## config.mk

```make
export PLATFORM = ihp-sg13g2
export DESIGN_NAME = lif_spike_decoder
export DESIGN_NICKNAME = d
export VERILOG_FILES = /design/src/rtl/lif_pkg.sv /design/src/rtl/lif_sat_counter.sv /design/src/rtl/lif_spike_decoder.sv
export SDC_FILE = /design/constraint.sdc
export NUM_CORES = 1
export LEC_CHECK = 0
export ABC_AREA = 1
export BUFFER_PORTS_ARGS = -buffer_cell sg13g2_buf_2
export CORE_ASPECT_RATIO = 0.6
export CORE_UTILIZATION = 25
export CTS_BUF_LIST = sg13g2_buf_8
export DETAILED_ROUTE_END_ITERATION = 10
export PLACE_DENSITY = 0.41
export SLEW_MARGIN = 10
export SYNTH_ARGS = -nofsm -noshare
export SYNTH_HDL_FRONTEND = slang
export SYNTH_SLANG_ARGS = --single-unit
```

## constraint.sdc

```tcl
create_clock -name clk -period 2.65 [get_ports clk]
set_input_delay 0.1325 -clock clk [delete_from_list [all_inputs] [get_ports clk]]
set_output_delay 0.1325 -clock clk [all_outputs]
set_load 0.01 [all_outputs]
```

## src/rtl/lif_pkg.sv

```systemverilog
// Shared definitions for the LIF neuron spike path.
// Holds the ISI measurement state encoding and the default widths that the
// neuron readout and the spike decoder agree on.
package lif_pkg;

    // ISI measurement state: no reference spike yet, or timing since the last one.
    typedef enum logic {
        WAIT_FIRST = 1'b0,
        MEASURE    = 1'b1
    } isi_state_e;

    localparam int unsigned LIF_WINDOW    = 256;
    localparam int unsigned LIF_WIN_W     = 8;
    localparam int unsigned LIF_CNT_W     = 8;
    localparam int unsigned LIF_ISI_W     = 8;
    localparam int unsigned LIF_BURST_ISI = 4;

endpackage : lif_pkg

```

## src/rtl/lif_sat_counter.sv

```systemverilog
// Saturating up-counter with synchronous clear.
// Ports:
//   clk   in  1      rising-edge clock
//   rst   in  1      synchronous active-high reset, count -> 0
//   clr   in  1      restart the count; with inc set the count restarts at 1
//   inc   in  1      increment, holding at all-ones instead of wrapping
//   count out WIDTH  current count
module lif_sat_counter #(
    parameter int unsigned WIDTH = 8
) (
    input  logic             clk,
    input  logic             rst,
    input  logic             clr,
    input  logic             inc,
    output logic [WIDTH-1:0] count
);

    localparam logic [WIDTH-1:0] MAX = '1;

    logic [WIDTH-1:0] count_q;
    logic [WIDTH-1:0] count_d;

    // NOTE: every signal assigned here gets a default first so no path leaves it unassigned, which would infer a latch.
    always_comb begin
        count_d = count_q;
        if (clr) begin
            // Clear plus increment means "this cycle is the first of a new count".
            count_d = WIDTH'(inc);
        end else if (inc && count_q != MAX) begin
            count_d = count_q + 1'b1;
        end
    end

    // NOTE: flops use non-blocking assignments so all state updates see pre-edge values.
    always_ff @(posedge clk) begin
        if (rst) begin
            count_q <= '0;
        end else begin
            count_q <= count_d;
        end
    end

    assign count = count_q;

endmodule : lif_sat_counter

```

## src/rtl/lif_spike_decoder.sv

```systemverilog
// Receive side of the LIF neuron spike output.
// Converts the raw spike train into a windowed firing-rate count (valid/ready,
// one-deep holding register) and an inter-spike interval per spike, with a
// burst pulse on short intervals.
// Ports:
//   clk        in   1      rising-edge clock
//   rst        in   1      synchronous active-high reset
//   ena        in   1      0 freezes all measurement state; handshake keeps running
//   spike_in   in   1      neuron spike, a 0->1 transition is one spike
//   rate_ready in   1      consumer takes rate_out this cycle
//   rate_out   out  CNT_W  spike count of the last completed window
//   rate_valid out  1      rate_out holds unconsumed data
//   isi_out    out  ISI_W  cycles between the last two spikes (saturating)
//   isi_valid  out  1      single-cycle pulse when isi_out updates
//   burst      out  1      pulse with isi_valid when isi_out < BURST_ISI
//   overrun    out  1      sticky: a window result replaced an unconsumed one
module lif_spike_decoder
    import lif_pkg::*;
#(
    parameter int unsigned WINDOW    = LIF_WINDOW,
    parameter int unsigned WIN_W     = LIF_WIN_W,
    parameter int unsigned CNT_W     = LIF_CNT_W,
    parameter int unsigned ISI_W     = LIF_ISI_W,
    parameter int unsigned BURST_ISI = LIF_BURST_ISI
) (
    input  logic             clk,
    input  logic             rst,
    input  logic             ena,
    input  logic             spike_in,
    input  logic             rate_ready,
    output logic [CNT_W-1:0] rate_out,
    output logic             rate_valid,
    output logic [ISI_W-1:0] isi_out,
    output logic             isi_valid,
    output logic             burst,
    output logic             overrun
);

    localparam logic [WIN_W-1:0] WIN_LAST  = WIN_W'(WINDOW - 1);
    localparam logic [ISI_W:0]   BURST_LIM = (ISI_W + 1)'(BURST_ISI);

    logic             spike_prev_q, spike_prev_d;
    logic [WIN_W-1:0] win_cnt_q,    win_cnt_d;
    isi_state_e       state_q,      state_d;
    logic [CNT_W-1:0] rate_out_q,   rate_out_d;
    logic             rate_valid_q, rate_valid_d;
    logic [ISI_W-1:0] isi_out_q,    isi_out_d;
    logic             isi_valid_q,  isi_valid_d;
    logic             burst_q,      burst_d;
    logic             overrun_q,    overrun_d;

    logic             spike_edge;
    logic             terminal;
    logic [CNT_W-1:0] spk_cnt;
    logic [ISI_W-1:0] isi_cnt;
    logic [CNT_W-1:0] rate_result;
    logic             isi_report;

    // Edges only exist on enabled cycles; spike_prev is frozen otherwise.
    assign spike_edge = ena && spike_in && !spike_prev_q;
    assign terminal   = ena && (win_cnt_q == WIN_LAST);
    assign isi_report = spike_edge && (state_q == MEASURE);

    // A spike on the terminal cycle is folded into the ending window's result,
    // and the counter clears rather than carrying it into the next window.
    assign rate_result = (spike_edge && spk_cnt != '1) ? spk_cnt + 1'b1 : spk_cnt;

    lif_sat_counter #(.WIDTH(CNT_W)) u_spk_cnt (
        .clk   (clk),
        .rst   (rst),
        .clr   (terminal),
        .inc   (spike_edge && !terminal),
        .count (spk_cnt)
    );

    // Every edge restarts the interval at 1; between edges it only runs once a
    // reference spike has been seen.
    lif_sat_counter #(.WIDTH(ISI_W)) u_isi_cnt (
        .clk   (clk),
        .rst   (rst),
        .clr   (spike_edge),
        .inc   (spike_edge || (ena && state_q == MEASURE)),
        .count (isi_cnt)
    );

    always_comb begin
        spike_prev_d = spike_prev_q;
        win_cnt_d    = win_cnt_q;
        state_d      = state_q;
        rate_out_d   = rate_out_q;
        rate_valid_d = rate_valid_q;
        overrun_d    = overrun_q;
        isi_out_d    = isi_out_q;
        isi_valid_d  = 1'b0;
        burst_d      = 1'b0;

        if (ena) begin
            spike_prev_d = spike_in;
            win_cnt_d    = terminal ? '0 : win_cnt_q + 1'b1;
        end

        // Holding register: a new result always wins; it only counts as an
        // overrun if the old one was neither consumed before nor on this edge.
        if (terminal) begin
            rate_out_d   = rate_result;
            rate_valid_d = 1'b1;
            if (rate_valid_q && !rate_ready) begin
                overrun_d = 1'b1;
            end
        end else if (rate_valid_q && rate_ready) begin
            rate_valid_d = 1'b0;
        end

        if (spike_edge) begin
            state_d = MEASURE;
        end
        if (isi_report) begin
            isi_out_d   = isi_cnt;
            isi_valid_d = 1'b1;
            burst_d     = ({1'b0, isi_cnt} < BURST_LIM);
        end
    end

    always_ff @(posedge clk) begin
        if (rst) begin
            spike_prev_q <= 1'b0;
            win_cnt_q    <= '0;
            state_q      <= WAIT_FIRST;
            rate_out_q   <= '0;
            rate_valid_q <= 1'b0;
            isi_out_q    <= '0;
            isi_valid_q  <= 1'b0;
            burst_q      <= 1'b0;
            overrun_q    <= 1'b0;
        end else begin
            spike_prev_q <= spike_prev_d;
            win_cnt_q    <= win_cnt_d;
            state_q      <= state_d;
            rate_out_q   <= rate_out_d;
            rate_valid_q <= rate_valid_d;
            isi_out_q    <= isi_out_d;
            isi_valid_q  <= isi_valid_d;
            burst_q      <= burst_d;
            overrun_q    <= overrun_d;
        end
    end

    assign rate_out   = rate_out_q;
    assign rate_valid = rate_valid_q;
    assign isi_out    = isi_out_q;
    assign isi_valid  = isi_valid_q;
    assign burst      = burst_q;
    assign overrun    = overrun_q;

endmodule : lif_spike_decoder

```

## ihp-sg13g2_excerpts/config.mk

```make
# Some lines of ihp-sg13g2/config.mk
# A value set with ?= is a default, which the design's own settings replace.
export DONT_USE_CELLS += \
sg13g2_lgcp_1 \
sg13g2_sighold \
sg13g2_slgcp_1 \
sg13g2_dfrbp_2
export CORE_MARGIN ?= 17.5
export PLACE_DENSITY ?= 0.65
export MIN_ROUTING_LAYER    ?= Metal2
export MAX_ROUTING_LAYER    ?= Metal5
```

## ihp-sg13g2_excerpts/tech.lef

```lef
# Some lines of ihp-sg13g2/lef/sg13g2_tech.lef
LAYER Metal1
  TYPE ROUTING ;
  DIRECTION HORIZONTAL ;
  PITCH 0.42 ;
  WIDTH 0.16 ;
END Metal1
LAYER Metal2
  TYPE ROUTING ;
  DIRECTION VERTICAL ;
  PITCH 0.48 ;
  WIDTH 0.20 ;
END Metal2
LAYER Metal3
  TYPE ROUTING ;
  DIRECTION HORIZONTAL ;
  PITCH 0.42 ;
  WIDTH 0.20 ;
END Metal3
LAYER Metal4
  TYPE ROUTING ;
  DIRECTION VERTICAL ;
  PITCH 0.48 ;
  WIDTH 0.20 ;
END Metal4
LAYER Metal5
  TYPE ROUTING ;
  DIRECTION HORIZONTAL ;
  PITCH 0.42 ;
  WIDTH 0.20 ;
END Metal5
# Some lines of ihp-sg13g2/lef/sg13g2_stdcell.lef
SITE CoreSite
  CLASS CORE ;
  SIZE 0.48 BY 3.78 ;
END CoreSite
```

## ihp-sg13g2_excerpts/setRC.tcl

```tcl
# Some lines of ihp-sg13g2/setRC.tcl
# kohm/um and pF/um, for estimates until the routed wires are extracted.
set_layer_rc -layer Metal2 -resistance 2.53519E-03 -capacitance 1.69121E-04
set_layer_rc -layer Metal3 -resistance 1.54329E-03 -capacitance 1.82832E-04
set_layer_rc -layer Metal4 -resistance 6.31424E-04 -capacitance 1.66454E-04
set_layer_rc -layer Metal5 -resistance 6.84051E-04 -capacitance 8.57431E-05
set_wire_rc -signal -resistance 2.07259E-03 -capacitance 1.73072E-04
set_wire_rc -clock -resistance 2.48603E-03 -capacitance 1.44812E-04
```

## ihp-sg13g2_excerpts/cells.lib

```liberty
/* An excerpt, not the whole library; the values are those that the flow read. It holds, for a
   selection of cell families, the type with the most total area after synthesis of the first run.
   Some cells of the worst setup path after layout of the first run are included. Some of that
   path's arcs have their delay table, with only the index points near the path's slews and loads.
   The other tables are samples, cut to their first index points. Everything else is left out. */
/* ihp-sg13g2/lib/sg13g2_stdcell_typ_1p20V_25C.lib */
library (sg13g2_stdcell_typ_1p20V_25C) {
  delay_model : table_lookup;
  capacitive_load_unit (1,pf);
  leakage_power_unit : "1pW";
  time_unit : "1ns";
  voltage_unit : "1V";
  input_threshold_pct_fall : 50;
  input_threshold_pct_rise : 50;
  nom_temperature : 25;
  nom_voltage : 1.2;
  output_threshold_pct_fall : 50;
  output_threshold_pct_rise : 50;
  slew_lower_threshold_pct_fall : 20;
  slew_lower_threshold_pct_rise : 20;
  slew_upper_threshold_pct_fall : 80;
  slew_upper_threshold_pct_rise : 80;
  operating_conditions (sg13g2_stdcell_typ_1p20V_25C) {
    process : 1;
    temperature : 25;
    voltage : 1.2;
  }
  lu_table_template (TIMING_DELAY_7x7ds1) {
    variable_1 : input_net_transition;
    variable_2 : total_output_net_capacitance;
  }
  power_lut_template (passive_POWER_7x1ds1) {
    variable_1 : input_transition_time;
  }
  cell (sg13g2_a21oi_1) {
    area : 9.072;
    cell_leakage_power : 114.477;
    pin (Y) {
      direction : "output";
      function : "!((A1*A2)+B1)";
    }
    pin (A1) {
      direction : "input";
      capacitance : 0.00301392;
      rise_capacitance : 0.00298592;
      fall_capacitance : 0.00304192;
    }
    pin (A2) {
      direction : "input";
      capacitance : 0.00304949;
      rise_capacitance : 0.00309582;
      fall_capacitance : 0.00300316;
    }
    pin (B1) {
      direction : "input";
      capacitance : 0.00287829;
      rise_capacitance : 0.0029488;
      fall_capacitance : 0.00280779;
    }
  }
  cell (sg13g2_dfrbpq_1) {
    area : 48.9888;
    cell_leakage_power : 510.516;
    pin (Q) {
      direction : "output";
      function : "IQ";
      timing () {
        related_pin : "CLK";
        timing_sense : non_unate;
        timing_type : rising_edge;
        cell_rise (TIMING_DELAY_7x7ds1) {
          index_1 ("0.0186, 0.0966, 0.174");
          index_2 ("0.001, 0.0234");
          values ( \
            "0.156312, 0.221556", \
            "0.193883, 0.259702", \
            "0.219552, 0.28525" \
          );
        }
      }
    }
    pin (CLK) {
      direction : "input";
      capacitance : 0.00276968;
      rise_capacitance : 0.00296935;
      fall_capacitance : 0.00253673;
      internal_power () {
        rise_power (passive_POWER_7x1ds1) {
          index_1 ("0.0186, 0.0966, 0.174");
          values ( \
            "0.0110468, 0.0106605, 0.0106869" \
          );
        }
      }
    }
    pin (D) {
      direction : "input";
      capacitance : 0.00141962;
      rise_capacitance : 0.00140953;
      fall_capacitance : 0.00142972;
    }
    pin (RESET_B) {
      direction : "input";
      capacitance : 0.00508666;
      rise_capacitance : 0.00509659;
      fall_capacitance : 0.00507838;
    }
    ff (IQ,IQN) {
      clear : "RESET_B'";
      clocked_on : "CLK";
      next_state : "D";
    }
  }
  cell (sg13g2_inv_1) {
    area : 5.4432;
    cell_leakage_power : 63.0032;
    pin (Y) {
      direction : "output";
      function : "!(A)";
    }
    pin (A) {
      direction : "input";
      capacitance : 0.00286745;
      rise_capacitance : 0.0029192;
      fall_capacitance : 0.00281571;
    }
  }
  cell (sg13g2_nand2_1) {
    area : 7.2576;
    cell_leakage_power : 81.2456;
    pin (Y) {
      direction : "output";
      function : "!(A*B)";
      timing () {
        related_pin : "A";
        timing_sense : negative_unate;
        timing_type : combinational;
        cell_rise (TIMING_DELAY_7x7ds1) {
          index_1 ("0.0966, 0.174");
          index_2 ("0.001, 0.0234");
          values ( \
            "0.0437056, 0.129513", \
            "0.0541793, 0.163308" \
          );
        }
      }
    }
    pin (A) {
      direction : "input";
      capacitance : 0.00288593;
      rise_capacitance : 0.00292764;
      fall_capacitance : 0.00284422;
    }
    pin (B) {
      direction : "input";
      capacitance : 0.00297812;
      rise_capacitance : 0.00309603;
      fall_capacitance : 0.0028602;
    }
  }
  cell (sg13g2_nor2_2) {
    area : 10.8864;
    pin (Y) {
      direction : "output";
      function : "!(A+B)";
      timing () {
        related_pin : "B";
        timing_sense : negative_unate;
        timing_type : combinational;
        cell_rise (TIMING_DELAY_7x7ds1) {
          index_1 ("0.174, 0.3294");
          index_2 ("0.001, 0.0234, 0.039");
          values ( \
            "0.062146, 0.161613, 0.212425", \
            "0.0767924, 0.204997, 0.266687" \
          );
        }
      }
    }
    pin (A) {
      direction : "input";
      capacitance : 0.00580332;
      rise_capacitance : 0.0057576;
      fall_capacitance : 0.00584904;
    }
    pin (B) {
      direction : "input";
      capacitance : 0.00560432;
      rise_capacitance : 0.00575112;
      fall_capacitance : 0.00545751;
    }
  }
  cell (sg13g2_nor3_2) {
    area : 16.3296;
    pin (Y) {
      direction : "output";
      function : "!(A+B+C)";
      timing () {
        related_pin : "C";
        timing_sense : negative_unate;
        timing_type : combinational;
        cell_rise (TIMING_DELAY_7x7ds1) {
          index_1 ("0.0186, 0.0966, 0.174");
          index_2 ("0.001, 0.0468");
          values ( \
            "0.0462979, 0.253526", \
            "0.0695274, 0.282839", \
            "0.0837911, 0.313448" \
          );
        }
      }
    }
    pin (A) {
      direction : "input";
      capacitance : 0.00575969;
      rise_capacitance : 0.00569391;
      fall_capacitance : 0.00582547;
    }
    pin (B) {
      direction : "input";
      capacitance : 0.0057518;
      rise_capacitance : 0.00575015;
      fall_capacitance : 0.00575344;
    }
    pin (C) {
      direction : "input";
      capacitance : 0.00557185;
      rise_capacitance : 0.00574315;
      fall_capacitance : 0.00540054;
    }
  }
  cell (sg13g2_o21ai_1) {
    area : 9.072;
    cell_leakage_power : 126.64;
    pin (Y) {
      direction : "output";
      function : "!((A1+A2)*B1)";
    }
    pin (A1) {
      direction : "input";
      capacitance : 0.00337155;
      rise_capacitance : 0.00346418;
      fall_capacitance : 0.00327892;
    }
    pin (A2) {
      direction : "input";
      capacitance : 0.0033406;
      rise_capacitance : 0.00352754;
      fall_capacitance : 0.00315366;
    }
    pin (B1) {
      direction : "input";
      capacitance : 0.00320963;
      rise_capacitance : 0.00329962;
      fall_capacitance : 0.00311964;
    }
  }
}
```

Use of the excerpt's cells after synthesis of the first run --
Cells by type:
- dfrbpq_1 | number 46, total area 2253.5 sq um
- nand2_1 | number 46, total area 333.8 sq um
- a21oi_1 | number 22, total area 199.6 sq um
- inv_1 | number 36, total area 196.0 sq um
- o21ai_1 | number 15, total area 136.1 sq um
- nor2_2 | number 4, total area 43.5 sq um
- nor3_2 | number 2, total area 32.7 sq um
- types not in the excerpt (18) | number 86, total area 818.3 sq um
- all cells | number 257, total area 4013.5 sq um

Cell delays on the worst setup path of the routed design of the first run --
Loads are pin plus wire capacitance. Wire resistance can move a delay away from a plain table lookup.
Launch: path kind reg-to-reg, clock arrival at the launching flip-flop 0.1724 ns
Arcs:
- dfrbpq_1 | pins CLK to Q, edge in and out rise to rise, input wire delay 0.0000 ns, input transition 0.0272 ns, fanout 3, load 0.0162 pF, arc delay 0.2045 ns, output arrival 0.3770 ns
- nand2_2 | pins B to Y, edge in and out rise to fall, input wire delay 0.0003 ns, input transition 0.0738 ns, fanout 2, load 0.0103 pF, arc delay 0.0725 ns, output arrival 0.4497 ns
- nor3_2 | pins C to Y, edge in and out fall to rise, input wire delay 0.0001 ns, input transition 0.0486 ns, fanout 3, load 0.0155 pF, arc delay 0.1216 ns, output arrival 0.5714 ns
- nand3_1 | pins A to Y, edge in and out rise to fall, input wire delay 0.0001 ns, input transition 0.1303 ns, fanout 2, load 0.0098 pF, arc delay 0.1374 ns, output arrival 0.7089 ns
- nor2b_2 | pins A to Y, edge in and out fall to rise, input wire delay 0.0000 ns, input transition 0.1184 ns, fanout 4, load 0.0186 pF, arc delay 0.1146 ns, output arrival 0.8235 ns
- nand3_1 | pins A to Y, edge in and out rise to fall, input wire delay 0.0002 ns, input transition 0.1042 ns, fanout 7, load 0.0369 pF, arc delay 0.3013 ns, output arrival 1.1250 ns
- nor2_2 | pins B to Y, edge in and out fall to rise, input wire delay 0.0004 ns, input transition 0.3176 ns, fanout 7, load 0.0372 pF, arc delay 0.2548 ns, output arrival 1.3802 ns
- nand3_1 | pins A to Y, edge in and out rise to fall, input wire delay 0.0006 ns, input transition 0.2159 ns, fanout 1, load 0.0075 pF, arc delay 0.1431 ns, output arrival 1.5238 ns
- nand2_1 | pins A to Y, edge in and out fall to rise, input wire delay 0.0001 ns, input transition 0.1121 ns, fanout 1, load 0.0019 pF, arc delay 0.0493 ns, output arrival 1.5732 ns
At the end point: arrival 1.5732 ns, required time 2.7077 ns, setup slack 1.1344 ns

==> metrics.csv, run 1 <==
metric,value,unit
status,finished clean,
metal4_length,0,um
p_per_area,308.1,nW/um^2
clock-skew-final,0.003149,ns
insertedDiodeCount,0,
count_of_yosys_warnings_during_synthesis,1,
synthToLayoutAreaGrowth,18.67,%
drive_above_1_share,13.06,%
hold_path_end,overrun,
most_frequent_cells_in_the_layout,"46 x sg13g2_nand2_1, 46 x sg13g2_dfrbpq_1, 46 x sg13g2_tiehi",
drv_fanout,0,
end_kind,flop,
syn-instance-count,257,
ctsLongestPathBuffers,2,
dr.pass1.iters,4,
post-cts-setup-buffer-count,0,
pin_count_of_the_biggest_net_entering_global_routing,9,
placement.cell_area,4540,um^2
critical_path.reg2reg.startpoint,win_cnt_q[0],
place_inst,326,
setup_violations,0,
synthesis.area,4013,um^2
layout.nets,342,
hold_path_class,input port to flop,
drt_iter0_drc,62,
peakVddDrop,0.002533,V
maxClockFrequency,0.6598,GHz
post_cts_resized,0,
drt_drc_violations_left,0,
metal3_wirelength,3914,um
numPortBuffers,24,
htree_levels,3,
multiInputGateArea,1488,um^2
max_cap_viol,0,
fillcell_total,1049,
post-route-min-period,1.516,ns
r2r-end,rate_out[2],
routabilityCongestion,0.4526,
critical_path.startpoint_type,flop,
placementRows,25,
synth.yosys.seq_area_share,56.15,%
worst_ep_arrival_time,1.57,ns
post_route_fraction_of_the_period_consumed_by_the_critical_path,57.19,%
layout.cells.non_filler,337,
first_global_vias,1837,
grt_antenna_before_repair,0,
setup_total_negative_slack,0,ns
avgRoutedWirePerCell,20.89,um
avg_vias_per_cell,5.080,
clock-root-buffer,sg13g2_buf_8,
ff_latch_area,2253,um^2
detailedPlace.worstSlack,1.061,ns
total_via_count_after_detailed_routing,1712,
clock_sinks,46,
placeableCoreArea,15420,um^2
final_antenna_net_count,0,
grt_first_pass_wirelength,11260,um
synthesis.area_per_instance,15.62,um^2
path_max_fanout,7,
wirelength_metal2,3127,um
hold_path_depth,2,
synth-seq-cells,46,
tritoncts,built,
globalRouteOverflowTotal,0,
rsz0062_at_grt,no,
fin_area,4763,um^2
well_tap_count,0,
insertion_delay,0.18,ns
detailedPlacementHpwl,5583,um
floorplan.die.height,133.1,um
gr-usage-all-layers,3.884,%
power_leakage,678.2,nW
worst-endpoint-required,2.71,ns
path_class,flop to flop,
worstHoldStart,rst,
num_io_pins,25,
holdBufCountCts,0,
yosysUniqueCellTypes,25,
effective_utilization_at_floorplan,26.02,%
die_w,198.6,um
worst_slew_margin_rel,86.43,%
actual_transition_at_the_worst_max_transition_pin,0.3403,ns
routed_wirelength,7041,um
ff2ff_setup_slack,1.13,ns
maxSlewViolCount,0,
setup_slack,1.134,ns
tritoncts.num_buffers,9,
fp.dieArea,26440,um^2
clkSlewWorstSetupHoldPaths,0.03,ns
final-hold-violation-count,0,
r2r.worst_path.cells,8,
hold_ws,0.1506,ns
-- layout make-up --
type	count	area share, %
Timing Repair Buffer	31	5.638
Clock inverter	2	0.2286
Clock buffer	9	4.457
Inverter	36	4.114
Multi-Input combinational cell	167	31.24
Tie cell	46	7.010
Sequential cell	46	47.31
-- cell usage after synthesis, drive strengths merged --
cell type / number / share of area [%]
nand2: 50 / 9.4
dfrbpq: 46 / 56
inv: 36 / 4.9
nand3: 23 / 5.2
a21oi: 22 / 5.0
nor2: 19 / 3.8
o21ai: 15 / 3.4
nor3: 12 / 3.1
nor2b: 9 / 2.1
buf: 7 / 1.7
nand2b: 5 / 1.1
xnor2: 5 / 1.8
xor2: 2 / 0.72
and2: 1 / 0.23
and3: 1 / 0.32
and4: 1 / 0.36
nand4: 1 / 0.27
nor4: 1 / 0.27
tiehi: 1 / 0.18
-- layer usage --
layer   vias to the layer above  share of wire [%]  track usage, %
Metal1                      973                  -               -
Metal2                      739                 44           7.394
Metal3                        0                 56           7.994
Metal4                        0                  0               0
Metal5                        -                  0               0
-- sequential cells by signal, indices dropped and copies added (netlist names) --
signal           flops
burst                1
isi_out              8
isi_valid            1
overrun              1
rate_out             8
rate_valid           1
spike_prev_q         1
state_q              1
u_isi_cnt.count      8
u_spk_cnt.count      8
win_cnt_q            8
-- worst max path at each step --
stage / startpoint / to / slack (ns) / depth (start not counted)
3_5_place_dp: ena / rate_out[2] / 1.06 / 9
5_1_grt: win_cnt_q[0] / rate_out[2] / 0.93 / 8
2_1_floorplan: win_cnt_q[0] / rate_out[1] / 1.58 / 9
3_3_place_gp: ena / rate_out[2] / 1.14 / 9
6_report: win_cnt_q[0] / rate_out[2] / 1.13 / 8
4_1_cts: win_cnt_q[0] / rate_out[2] / 1.07 / 8
-- report_power, final --
part / total, mW / internal, mW / switching, mW
Combinational: 0.0648 / 0.0221 / 0.0426
Sequential: 0.970 / 0.961 / 0.00897
Clock: 0.433 / 0.252 / 0.180
Total: 1.47 / 1.23 / 0.232
-- stage by stage --
stage	total power [mW]	utilization, %
after global routing	1.524	30.88
after floorplan	1.023	-
after global placement	1.045	29.44
after detailed placement	1.043	29.44
final	1.467	30.88
after CTS	1.486	30.88
-- cells by family (layout without fill, tap and decap cells) --
group / Yosys count / count (layout) / synth area share (%)
AO/OA/AOI/OAI: 37 / 37 / 8.363
flip-flops: 46 / 46 / 56.15
XOR/XNOR: 7 / 7 / 2.532
buffers and inverters: 43 / 78 / 6.600
AND/OR/NAND/NOR: 123 / 123 / 26.18
other: 1 / 46 / 0.1808
-- worst max-delay path: stages, from the launching register on --
cell and delay [ns]:
sg13g2_dfrbpq_1 0.20, sg13g2_nand2_2 0.07, sg13g2_nor3_2 0.12, sg13g2_nand3_1 0.14, sg13g2_nor2b_2 0.11, sg13g2_nand3_1 0.30, sg13g2_nor2_2 0.25, sg13g2_nand3_1 0.14
sg13g2_nand2_1 0.05
Note: power is estimated with default switching activity, not from simulation.
==> run 2, diff against run 1 <==
==> constraint.sdc (replaced) <==
create_clock -name clk -period 1.4 [get_ports clk]
set_input_delay 0.07 -clock clk [delete_from_list [all_inputs] [get_ports clk]]
set_output_delay 0.07 -clock clk [all_outputs]
set_load 0.01 [all_outputs]
==> run 2 against run 1 <==
Sequential power increased by 90%; highest routed layer is now Metal4; setup slack got worse by 0.99 ns; clock power increased by 91%; critical path type unchanged; cell count increased by 3.9%.
==> metrics.csv, run 2 (same netlist as run 1, synthesis figures left out) <==
metric,value,unit,change
insertedDiodeCount,0,,unchanged
placeableCoreArea,15420,um^2,unchanged
most_frequent_cells_in_the_layout,"46 x sg13g2_nand2_1, 46 x sg13g2_dfrbpq_1, 46 x sg13g2_tiehi",,
final_antenna_net_count,0,,unchanged
total_via_count_after_detailed_routing,1801,,+5.2%
place_inst,334,,+2.5%
synthToLayoutAreaGrowth,21.56,%,
num_io_pins,25,,unchanged
drive_above_1_share,13.43,%,+0.37 points
routed_wirelength,7135,um,+1.3%
worst_slew_margin_rel,91.75,%,+5.3 points
well_tap_count,0,,unchanged
post_route_fraction_of_the_period_consumed_by_the_critical_path,89.62,%,+32 points
detailedPlace.worstSlack,0.07175,ns,-0.9891 ns
grt_antenna_before_repair,0,,unchanged
tritoncts,built,,
tritoncts.num_buffers,9,,unchanged
termination_of_the_worst_setup_path,rate_out[4],,
layout.cells.non_filler,350,,+3.9%
htree_levels,3,,unchanged
detailedPlacementHpwl,5583,um,about the same
p_per_area,570.8,nW/um^2,+85%
end_kind,flop,,
clock-skew-final,0.004280,ns,+0.001131 ns
worst_ep_arrival_time,1.31,ns,-0.26 ns
r2r-end,rate_out[4],,
placement.cell_area,4605,um^2,+1.4%
power_leakage,674.6,nW,-0.53%
report.power.total,2.785,mW,+90%
path_max_fanout,7,,unchanged
avg_vias_per_cell,5.146,,+1.3%
drt_iter0_drc,57,,-8.1%
r2r.worst_path.cells,9,,+1
clock-root-buffer,sg13g2_buf_8,,
grt_first_pass_wirelength,11040,um,-2.0%
setup_slack,0.1453,ns,-0.9891 ns
maxSlewViolCount,0,,unchanged
worst-endpoint-required,1.46,ns,-1.25 ns
clkSlewWorstSetupHoldPaths,0.03,ns,about the same
fin_area,4879,um^2,+2.4%
crit_start,win_cnt_q[0],,
layout.nets,355,,+3.8%
gr-usage-all-layers,3.839,%,-0.045 points
critical_path.startpoint_type,flop,,
peakVddDrop,0.004352,V,+72%
ctsLongestPathBuffers,2,,unchanged
routabilityCongestion,0.4532,,+0.13%
dr.pass1.iters,4,,unchanged
placementRows,25,,unchanged
maxClockFrequency,0.7970,GHz,+21%
first_global_vias,1881,,+2.4%
setup_violations,0,,unchanged
fp.dieArea,26440,um^2,unchanged
pin_count_of_the_biggest_net_entering_global_routing,9,,unchanged
effective_utilization_at_floorplan,26.02,%,unchanged
insertion_delay,0.18,ns,about the same
drv_fanout,0,,unchanged
floorplan.die.height,133.1,um,unchanged
post-route-min-period,1.255,ns,-0.2609 ns
path_class,flop to flop,,
avgRoutedWirePerCell,20.39,um,-2.4%
hold_path_class,input port to flop,,
status,finished clean,,
die_w,198.6,um,unchanged
max_cap_viol,0,,unchanged
critical_path.reg2reg.startpoint,win_cnt_q[0],,
actual_transition_at_the_worst_max_transition_pin,0.2069,ns,-0.1334 ns
globalRouteOverflowTotal,0,,unchanged
ff2ff_setup_slack,0.15,ns,-0.99 ns
clock_sinks,46,,unchanged
numPortBuffers,24,,unchanged
final-hold-violation-count,0,,unchanged
drt_drc_violations_left,0,,unchanged
run 2: cell types whose count changed in the layout (fill, tap and decap cells not counted):
cell	previous run	this run
sg13g2_buf_4	0	2
sg13g2_nor3_1	10	9
sg13g2_nor3_2	2	3
sg13g2_buf_1	7	18
run 2: metrics by stage:
stage          util [%]  hold WS (ns)  setup TNS (ns)
2_1_floorplan         -        0.1287               0
3_3_place_gp      29.86        0.2417               0
3_5_place_dp      29.86        0.2378               0
4_1_cts           31.31       0.04146               0
5_1_grt           31.64       0.04793        -0.01164
6_report          31.64       0.04681               0
run 2: critical path, cell delays in order, from the launching register on:
cell and delay (ns):
sg13g2_dfrbpq_1 0.20, sg13g2_nand2_2 0.07, sg13g2_nor3_2 0.11, sg13g2_nand3_1 0.13
sg13g2_nor2b_2 0.12, sg13g2_nand3_1 0.11, sg13g2_buf_4 0.10, sg13g2_nor2_2 0.12
sg13g2_nand3_1 0.13, sg13g2_nand2_1 0.05
run 2: per-layer routing:
metal   wire (um)  track usage, %  vias to the layer above
Metal4         19               0                        0
Metal3       3973           7.745                        8
Metal5          0               0                        -
Metal2       3143           7.513                      799
Metal1          -               -                      994
run 2: final cells by class:
cell class | count | area [um^2]
flip-flops and latches | 46 | 2253
repair buffers | 44 | 377.4
inverters | 36 | 196.0
clock inverters | 2 | 10.89
multi-input cells | 167 | 1495
fillers | 1047 | 10540
clock buffers | 9 | 212.3
tie cells | 46 | 333.8
run 2: where the power goes:
part,switching [mW],internal (mW),total (mW)
clock,0.348,0.477,0.825
combinational,0.0804,0.0441,0.125
sequential,0.0162,1.82,1.84
total,0.444,2.34,2.78
run 2: worst min path at each step:
stage,startpoint,to,cells past startpoint
floorplan,rst,win_cnt_q[0],1
global placement,rst,overrun,2
detailed placement,rst,overrun,2
CTS,rst,overrun,2
global route,rst,overrun,2
finish,rst,overrun,2
run 2: what timing repair did:
item | CTS | global route
setup buffers | 0 | 5
endpoints found under the hold margin | 0 | 0
hold buffers | 0 | 0
resized for setup | 0 | 1
endpoints found under the setup margin | 0 | 14
==> run 3, diff against run 2 <==
--- a/config.mk
+++ b/config.mk
@@ -5,7 +5,7 @@
 export SDC_FILE = /design/constraint.sdc
 export NUM_CORES = 1
 export LEC_CHECK = 0
-export ABC_AREA = 1
+export ABC_AREA = 0
 export BUFFER_PORTS_ARGS = -buffer_cell sg13g2_buf_2
 export CORE_ASPECT_RATIO = 0.6
 export CORE_UTILIZATION = 25
==> run 3 against run 2 <==
Combinational power down 39%; maximum frequency grew 13%; via count grew 0.22%.
==> metrics.csv, run 3 <==
metric,value,unit,change
post_synth_and_or_nand_nor_area_fraction,27.20,%,+1.0 points
path_class,flop to flop,,
syn-instance-count,237,,-7.8%
power_leakage,678.5,nW,+0.58%
synth_commonest_cells,"46 x sg13g2_dfrbpq_1, 30 x sg13g2_nand2_1, 25 x sg13g2_a21oi_1",,
p_per_area,566.6,nW/um^2,-0.73%
rsz0062_at_grt,no,,
seqPwrFrac,66.7,%,+0.8 points
switching_share,15.31,%,-0.65 points
most_frequent_cells_in_the_layout,"46 x sg13g2_dfrbpq_1, 46 x sg13g2_tiehi, 30 x sg13g2_nand2_1",,
setup_violations,0,,unchanged
yosysUniqueCellTypes,29,,+16%
setup_total_negative_slack,0,ns,unchanged
post_route_fraction_of_the_period_consumed_by_the_critical_path,79.59,%,-10 points
actual_transition_at_the_worst_max_transition_pin,0.2526,ns,+0.04566 ns
tritoncts.num_buffers,9,,unchanged
holdBufCountCts,0,,unchanged
routed_wirelength,7472,um,+4.7%
peakVddDrop,0.002947,V,-32%
synthesis.area,4035,um^2,+0.54%
ff2ff_setup_slack,0.29,ns,+0.14 ns
well_tap_count,0,,unchanged
maxSlewViolCount,0,,unchanged
worst-endpoint-required,1.45,ns,about the same
drv_fanout,0,,unchanged
combPwrFrac,2.8,%,-1.7 points
total_via_count_after_detailed_routing,1805,,+0.22%
hold_path_class,input port to flop,,
clkSlewWorstSetupHoldPaths,0.03,ns,about the same
effective_utilization_at_floorplan,26.09,%,+0.064 points
num_io_pins,25,,unchanged
floorplan.die.height,133.4,um,+0.20%
synth.yosys.seq_area_share,55.85,%,-0.30 points
grt_first_pass_wirelength,11590,um,+5.0%
clock-skew-final,0.004504,ns,+0.0002235 ns
final-hold-violation-count,0,,unchanged
hold_path_depth,2,,unchanged
first_global_vias,1890,,+0.48%
insertion_delay,0.18,ns,about the same
max_cap_viol,0,,unchanged
post-route-min-period,1.114,ns,-0.1405 ns
yosys-mux-area-fraction,0.8993,%,+0.90 points
synthToLayoutAreaGrowth,18.66,%,
dr.pass1.iters,4,,unchanged
numPortBuffers,24,,unchanged
ctsLongestPathBuffers,2,,unchanged
routabilityCongestion,0.4430,,-2.3%
area_share_of_xor_xnor_cells_in_the_synthesized_design,2.878,%,+0.35 points
synth_area_leaders,"sg13g2_dfrbpq_1 56%, sg13g2_a21oi_1 5.6%, sg13g2_nand2_1 5.4%, sg13g2_nor2_1 3.6%, sg13g2_o21ai_1 3.1%",,
drt_iter0_drc,87,,+53%
clock-root-buffer,sg13g2_buf_8,,
final_antenna_net_count,0,,unchanged
avg_vias_per_cell,5.641,,+9.6%
layout.nets,325,,-8.5%
synth_most_common_cell,sg13g2_dfrbpq_1,,
placeableCoreArea,15470,um^2,+0.29%
count_of_yosys_warnings_during_synthesis,1,,unchanged
insertedDiodeCount,0,,unchanged
synth_largest_type_area_fraction,55.85,%,-0.30 points
die_w,199.0,um,+0.22%
r2r.worst_path.cells,5,,-4
internal_cell_power,2.297,mW,-1.8%
power.net_switching,415.3,uW,-6.5%
globalRouteOverflowTotal,0,,unchanged
critical_path.startpoint_type,flop,,
fraction_of_the_mapped_netlist_area_in_compound_gates,9.442,%,+1.1 points
path_max_fanout,8,,+1
drive_above_1_share,10.94,%,-2.5 points
yosys_most_used_dff,sg13g2_dfrbpq_1,,
avgRoutedWirePerCell,23.35,um,+15%
end_kind,flop,,
crit_start,spike_prev_q,,
largest_area_contributor_in_the_netlist,sg13g2_dfrbpq_1,,
critical_path.reg2reg.startpoint,spike_prev_q,,
pin_count_of_the_biggest_net_entering_global_routing,9,,unchanged
synthesis.area_per_instance,17.03,um^2,+9.0%
htree_levels,3,,unchanged
gr-usage-all-layers,3.994,%,+0.15 points
tritoncts,built,,
largest_family_of_logic_cells_by_synthesized_area,simple AND/OR/NAND/NOR gates,,
worst_ep_arrival_time,1.16,ns,-0.15 ns
drt_drc_violations_left,0,,unchanged
worst_slew_margin_rel,89.93,%,-1.8 points
grt_antenna_before_repair,0,,unchanged
detailedPlacementHpwl,5791,um,+3.7%
placementRows,25,,unchanged
fp.dieArea,26550,um^2,+0.42%
synth-seq-cells,46,,unchanged
maxClockFrequency,0.8975,GHz,+13%
report.power.total,2.713,mW,-2.6%
post_cts_resized,0,,unchanged
clock_power_share,30.5,%,+0.9 points
post-cts-setup-buffer-count,0,,unchanged
status,finished clean,,
fillcell_total,1054,,+0.67%
clock_sinks,46,,unchanged
worstHoldStart,rst,,
## run 3: path summary, 6_finish.rpt
kind	to
max	isi_out[2]
min	isi_out[3]
max reg2reg	isi_out[2]
min reg2reg	rate_out[4]
## run 3: per-stage QoR
step                      hold slack (ns)  util, %  setup WS (ns)  cell area [um^2]  std cells
after floorplan                    0.1335        -         0.4131              4362        282
after global placement             0.2733    29.51         0.2026              4565        309
after detailed placement           0.2702    29.51         0.2705              4565        309
after CTS                         0.07388    30.96         0.2731              4788        320
after global routing              0.08094    30.96         0.1819              4788        320
final                             0.08764    30.96         0.2858              4788        320
## run 3: area by class of cell
cell class              instances  area (um^2)  share of cell area, %
clock buffers                   9        212.3                  4.434
clock inverters                 2        10.89                 0.2274
inverters                       9        48.99                  1.023
multi-input cells             173         1631                  34.07
flip-flops and latches         46         2253                  47.06
tie cells                      46        333.8                  6.972
repair buffers                 35        297.6                  6.214
## run 3: power groups by stage
stage	Clock, mW	Combinational, mW	Sequential (mW)
after floorplan	0	0.0551	1.82
after global placement	0	0.0769	1.83
after detailed placement	0	0.0761	1.83
after CTS	0.846	0.0762	1.81
after global routing	0.899	0.0881	1.81
final	0.828	0.0758	1.81
## run 3: cells by family (layout without fill, tap and decap cells)
group                  Yosys count  in the layout
AND/OR/NAND/NOR                122            122
flip-flops                      46             46
AO/OA/AOI/OAI                   41             41
buffers and inverters           17             55
XOR/XNOR                         8              8
multiplexers                     2              2
other                            1             46
## run 3: critical path: stages, from the launching register on
cell and delay (ns):
sg13g2_dfrbpq_1 0.19, sg13g2_nand3b_1 0.22, sg13g2_buf_1 0.20, sg13g2_nor2_2 0.17
sg13g2_nand2_1 0.12, sg13g2_a21oi_1 0.08
## run 3: layer usage
layer	share of wire, %	vias up	global-route usage (%)	wire length, um
Metal1	-	974	-	-
Metal2	45	807	7.730	3363
Metal3	54	24	8.123	4031
Metal4	1.0	0	0	76
Metal5	0	-	0	0
